**src/rtl/writeback_stage.sv**
```systemverilog
// writeback_stage: MEM/WB pipeline register plus register-file write port.
// Selects ALU result, load data or link PC, blocks writes to r0, makes sure
// each instruction writes only once across a stall, and drives the
// same-cycle decode bypass flags.
// Optional feature: define WB_RETIRE_CNT_EN to add the 32-bit 'retired' counter port.
module writeback_stage #(
    parameter int DATA_W   = 32,
    parameter int REG_W    = 5,
    parameter int LINK_REG = 31
) (
    input  logic              clock,
    input  logic              aclr,
    input  logic              valid_in,
    input  logic              regWr_in,
    input  logic              m2Reg_in,
    input  logic              jalOp_in,
    input  logic [REG_W-1:0]  rd_in,
    input  logic [DATA_W-1:0] alu_in,
    input  logic [DATA_W-1:0] mem_in,
    input  logic [DATA_W-1:0] pc_in,
    input  logic              stall,
    input  logic              flush,
    input  logic [REG_W-1:0]  rs1FD,
    input  logic [REG_W-1:0]  rs2FD,
    output logic              ctrl_writeEnable,
    output logic [REG_W-1:0]  wb_writeReg,
    output logic [DATA_W-1:0] wbdata_writeReg,
    output logic              highFD1,
    output logic              highFD2
`ifdef WB_RETIRE_CNT_EN
    ,
    output logic [31:0]       retired
`endif
);

    localparam logic [REG_W-1:0] LINK_IDX = REG_W'(LINK_REG);

    // MEM/WB register fields
    logic              v_reg, rw_reg, m2_reg, jal_reg, done_reg;
    logic [REG_W-1:0]  rd_reg;
    logic [DATA_W-1:0] alu_reg, mem_reg, pc_reg;
    logic              done_next;

    // done records that the held instruction already wrote, so a stall
    // does not repeat the register-file write
    always_comb begin
        done_next = 1'b0;
        if (flush) begin
            done_next = 1'b0;
        end else if (stall) begin
            done_next = done_reg | ctrl_writeEnable;
        end
    end

    // Pipeline register: flush beats stall, stall beats capture
    always_ff @(posedge clock or negedge aclr) begin
        if (!aclr) begin
            v_reg    <= 1'b0;
            rw_reg   <= 1'b0;
            m2_reg   <= 1'b0;
            jal_reg  <= 1'b0;
            rd_reg   <= '0;
            alu_reg  <= '0;
            mem_reg  <= '0;
            pc_reg   <= '0;
            done_reg <= 1'b0;
        end else begin
            done_reg <= done_next;
            if (flush) begin
                v_reg  <= 1'b0;
                rw_reg <= 1'b0;
            end else if (!stall) begin
                v_reg   <= valid_in;
                rw_reg  <= regWr_in;
                m2_reg  <= m2Reg_in;
                jal_reg <= jalOp_in;
                rd_reg  <= rd_in;
                alu_reg <= alu_in;
                mem_reg <= mem_in;
                pc_reg  <= pc_in;
            end
        end
    end

    // Write-back select; the r0 check uses the selected index so jal to r0 still links
    always_comb begin
        wb_writeReg     = jal_reg ? LINK_IDX : rd_reg;
        wbdata_writeReg = jal_reg ? pc_reg : (m2_reg ? mem_reg : alu_reg);
        ctrl_writeEnable = v_reg & (rw_reg | jal_reg) & ~done_reg & (wb_writeReg != '0);
    end

    // Same-cycle bypass comparators, one per decode operand
    logic [REG_W-1:0] rs_fd [2];
    logic [1:0]       high_fd;

    assign rs_fd[0] = rs1FD;
    assign rs_fd[1] = rs2FD;

    genvar gi;
    generate
        for (gi = 0; gi < 2; gi++) begin : g_bypass
            assign high_fd[gi] = ctrl_writeEnable & (wb_writeReg == rs_fd[gi]);
        end
    endgenerate

    assign highFD1 = high_fd[0];
    assign highFD2 = high_fd[1];

`ifdef WB_RETIRE_CNT_EN
    logic [31:0] retired_reg;
    logic [31:0] retired_next;

    // An instruction retires when it leaves the stage by capture or flush
    always_comb begin
        retired_next = retired_reg;
        if (v_reg && (flush || !stall)) begin
            retired_next = retired_reg + 32'd1;
        end
    end

    // Retired-instruction counter, wraps naturally
    always_ff @(posedge clock or negedge aclr) begin
        if (!aclr) begin
            retired_reg <= '0;
        end else begin
            retired_reg <= retired_next;
        end
    end

    assign retired = retired_reg;
`endif

endmodule

```
**config.mk**
```make
export PLATFORM = asap7
export DESIGN_NAME = writeback_stage
export DESIGN_NICKNAME = d
export VERILOG_FILES = /design/src/rtl/writeback_stage.sv
export SDC_FILE = /design/constraint.sdc
export NUM_CORES = 1
export LEC_CHECK = 0
export ABC_AREA = 1
export BUFFER_PORTS_ARGS = -buffer_cell BUFx2_ASAP7_75t_R
export CAP_MARGIN = 25
export CELL_PAD_IN_SITES_DETAIL_PLACEMENT = 0
export CELL_PAD_IN_SITES_GLOBAL_PLACEMENT = 1
export CORE_MARGIN = 2
export CORE_UTILIZATION = 46
export CORNER = TC
export DETAILED_ROUTE_END_ITERATION = 12
export PLACE_DENSITY = 0.91
export SETUP_SLACK_MARGIN = 10.0
export SLEW_MARGIN = 25
export SYNTH_ARGS = -nofsm -noshare
export SYNTH_HDL_FRONTEND = slang
export SYNTH_SLANG_ARGS = --single-unit
```
**constraint.sdc**
```tcl
# times in ps, capacitances in fF
create_clock -name clock -period 414 [get_ports clock]
set_input_delay 41.4 -clock clock [delete_from_list [all_inputs] [get_ports clock]]
set_output_delay 41.4 -clock clock [all_outputs]
set_load 5 [all_outputs]
```
# Yosys cells after proc, flatten, opt, wreduce, memory -nomap -nowiden
# Index checks and enable logic that the tools add are counted.
# word_totals
latch_bits	0
romBits	0
out_inout_bits	40
ramBits	0
n_memories	0
ff_bits	106
word_cells	33
# classes
reduce_logical	2
div	0
muxes	9
magnitude_cmp	0
eq_ne	3
shifts	0
add_sub_neg	0
bitwise	10
mul	0
# op_table
cell	n
32-bit two-way mux	2
5-bit equality test	2
1-bit two-way mux	6
1-bit AND	5
5-bit two-way mux	1
5-bit nonzero test	1
1-bit NOT	3
2-bit by 1-bit inequality test with 1-bit output (second input constant)	1
1-bit OR	2
2-bit AND reduction	1

# Depth between registers and ports, before layout
# logic_depth
ltp_word	7
depth_mapped	8
mapped_depth_nobuf	6

# Least setup slack after synthesis
# OpenSTA, ideal clock, no wires.
# synth_timing
path_type	reg-to-output
start	register jal_reg
end	output highFD1
path_slack_ps	146.4
arrival_time_ps	226.2
required_time_ps	372.6
path_stages_with_launch	7
path_buffers	1
path_cell_list	DFFASRHQNx1 BUFx12f NAND2x2 NOR2x2 AOI21x1 NAND2x1 NOR2x1
# synth_lines
element	line_no	rtl
start, declared	39	logic v_reg, rw_reg, m2_reg, jal_reg, done_reg;
start signal, assigned	76	jal_reg <= jalOp_in;
5-bit two-way mux	87	wb_writeReg = jal_reg ? LINK_IDX : rd_reg;
named net wb_writeReg[2]	26	output logic [REG_W-1:0] wb_writeReg,
5-bit nonzero test	89	ctrl_writeEnable = v_reg & (rw_reg | jal_reg) & ~done_reg & (wb_writeReg != '0);
1-bit AND	89	
named net ctrl_writeEnable	25	output logic ctrl_writeEnable,
1-bit AND	102	assign high_fd[gi] = ctrl_writeEnable & (wb_writeReg == rs_fd[gi]);
end, declared	28	output logic highFD1,
# The timed path passes the listed nets, and every way through them passes these cells.

# Worst setup path after layout
# layout_timing
start	register m2_reg
end	output wbdata_writeReg[5]
# layout_between
elab_chain_len	2
# layout_lines
element	line_no	rtl
start, declared	39	
start signal, assigned	75	m2_reg <= m2Reg_in;
32-bit two-way mux (2 in series)	88	wbdata_writeReg = jal_reg ? pc_reg : (m2_reg ? mem_reg : alu_reg);
end, declared	27	output logic [DATA_W-1:0] wbdata_writeReg,
# No other way between the ends.

==> metrics.txt <==
vias=5944; WL per Instance=1.97 microns; Worst slew margin=0.235; first-pass GRT wire length=2940 microns; vias in the first global route=5720; largest area contributor in the netlist=DFFASRHQNx1; Adder-Cell Fraction of Synth Area=0; Netlist cell types=20; MaxCap Viol Count=0; startpoint types=register; Setup WS pre-CTS=128 ps; critical-path maximum fanout=24; CP Data Arrival Time=330 ps; largest family of logic cells by synthesized area=compound AO/OA/AOI/OAI gates; CTS Buf Count=9; setup slack after layout=43.1 ps; Setup TNS=0 ps; Clock Skew=4.52 ps; initial core utilization=0.471; most frequent cells in the layout=263 x BUFx2, 109 x NOR2x1, 106 x DFFASRHQNx1, 106 x TIEHIx1, 103 x AO21x1; fmax=2700 MHz; Pwr Density=between 7000 and 8000 nW/um^2; register area=40.2 sq um; Mapped Area=76.8 sq um; CTS tree=done; Post-CTS Setup Inserts=0; drt first pass iters=4; Reg2Reg Capture Point=done_reg; Final Setup Violations=0; die height=16.9 microns; WS Path Type=reg -> out; hold_sp=alu_in[30]; Filler cells=834; # H-tree levels=3; CP peak stage delay=65 ps; Inst Count DP=825; worst r2r path cells=6; top cell type's share of synthesized area=0.523; sequential area share after synthesis=0.523; DIE WIDTH=16.9 microns; WHS Path Cells=3; Area contributors post-synth=DFFASRHQNx1 52%, NOR2x1 12%, AO21x1 12%; worst skew pair latency=68 ps; slowest CP cell=DFFASRHQNx1; register-to-register path setup slack=179 ps; final worst path period share=0.896; final net count=968; commonest non-fill, non-tap cell in the layout=BUFx2; static leakage=0.0650 uW; gr ovfl total=0; RSZ-0062 raised after global routing=false; Simple-Gate Fraction of Synth Area=0.156; synthesis-to-finish area growth=35.0%; Ant. Diodes=0; initial DRC count=216; final wirelength=about 1900 microns; Syn Area/Cell=~0.16 sq um; Slew Viols, Final=0; die area=286 sq um; Mapped Cells=around 490; core area=163 sq um; Hold Path End=alu_reg[30]; placer congestion estimate=approximately 0.56; Final min period=371 ps; Least-Margin Pin Slew=245 ps; clk buf depth=2; Non-Filler Instances=948; CTS resizes=0; crit end category=output pin; CTS sink count=~110; CP cell instances=INVx1 > BUFx3 > OA21x2 > OA21x2 > AOI21x1 > BUFx2; xor and xnor area share after synthesis=0.0167; Ys Warns=1; Routed Antenna Nets=0; clk root buf=BUFx4; Required @ worst endpoint=373 ps; #FFs+latches synth=106; multi-input logic area=33.2 sq um; status=finished clean; Tot GR Track Use=0.0785; worst vdd ir=2.42 mV; Rows=47; Hold Fails Final Rpt=0; detailed-route DRC error count=0; PortBufs=158; area fraction in compound gates after synthesis=0.259; # hold bufs at CTS=106; pin count of the biggest net entering global routing=109; overall power=around 800 uW; most used cell, CP=OA21x2; worst hold path class=in -> reg; HPWL after DPL=1350 microns; ratio of cells with drive above 1 in the final layout=0.434; Reg-to-Reg Start=jal_reg; I/O pin count=159; via/cell ratio=6.27; Worst-path clk slew=31 ps
-- metal layers --
layer / track usage / vias to the layer above / wire, microns
M1: - / 2253 / -
M2: 0.168 / 3216 / 674
M3: 0.148 / 386 / 849
M4: 0.0384 / 89 / 225
M5: 0.0324 / 0 / 116
M6: 0 / 0 / 0
M7: 0 / - / 0
-- how the worst max path moves through the flow --
| stage | from | to | slack (ps) |
|---|---|---|---|
| global placement | m2_reg | wbdata_writeReg[11] | 133 |
| finish | m2_reg | wbdata_writeReg[5] | 43 |
| floorplan | jal_reg | highFD1 | 146 |
| CTS | m2_reg | wbdata_writeReg[19] | 48 |
| global route | m2_reg | wbdata_writeReg[3] | 28 |
| detailed placement | m2_reg | wbdata_writeReg[9] | 128 |
-- cells by family after synthesis --
| family | Yosys count |
|---|---|
| other | 1 |
| flip-flops | 106 |
| XOR/XNOR | 8 |
| AO/OA/AOI/OAI | 204 |
| buffers and inverters | 45 |
| AND/OR/NAND/NOR | 130 |
-- synth_stat cells --
master       number
NOR2x1          109
DFFASRHQNx1     106
AO21x1          103
OA21x2           64
AOI21x1          35
BUFx2            27
NAND2x1          10
INVx1             8
BUFx3             7
XNOR2x2           6
NAND3x1           4
NOR2x2            4
AO22x1            2
NAND2x2           2
XOR2x2            2
AND2x2            1
BUFx12f           1
BUFx4f            1
INVx2             1
TIEHIx1           1
-- final cells by class --
class / count / share of cell area
clock inverter: 5 / 0.00422
timing repair buffer: 275 / 0.200
tie: 106 / 0.0447
inverter: 9 / 0.00394
tap: 94 / 0.0264
multi-input combinational: 342 / 0.320
clock buffer: 11 / 0.0125
sequential: 106 / 0.388
-- critical path: cells and delay by family, from the launching register on --
kind | cells | cell delay (ps)
buffers and inverters | 3 | 115
AO/OA/AOI/OAI | 3 | 68
flip-flops | 1 | 65
-- through the flow --
stage          utilization  hold WS (ps)  instance area, sq um
2_1_floorplan            -          20.2                  81.4
3_3_place_gp         0.575          66.1                  93.7
3_5_place_dp         0.575          66.2                  93.7
4_1_cts              0.633          3.07                   103
5_1_grt              0.635         0.402                   104
6_report             0.635          5.78                   104
-- report_power, final --
part	internal (uW)	switching [uW]	total (uW)
Clock	63.8	102	166
Combinational	143	157	300
Sequential	285	32.6	318
No activity file was read; power rests on OpenSTA's default activity.
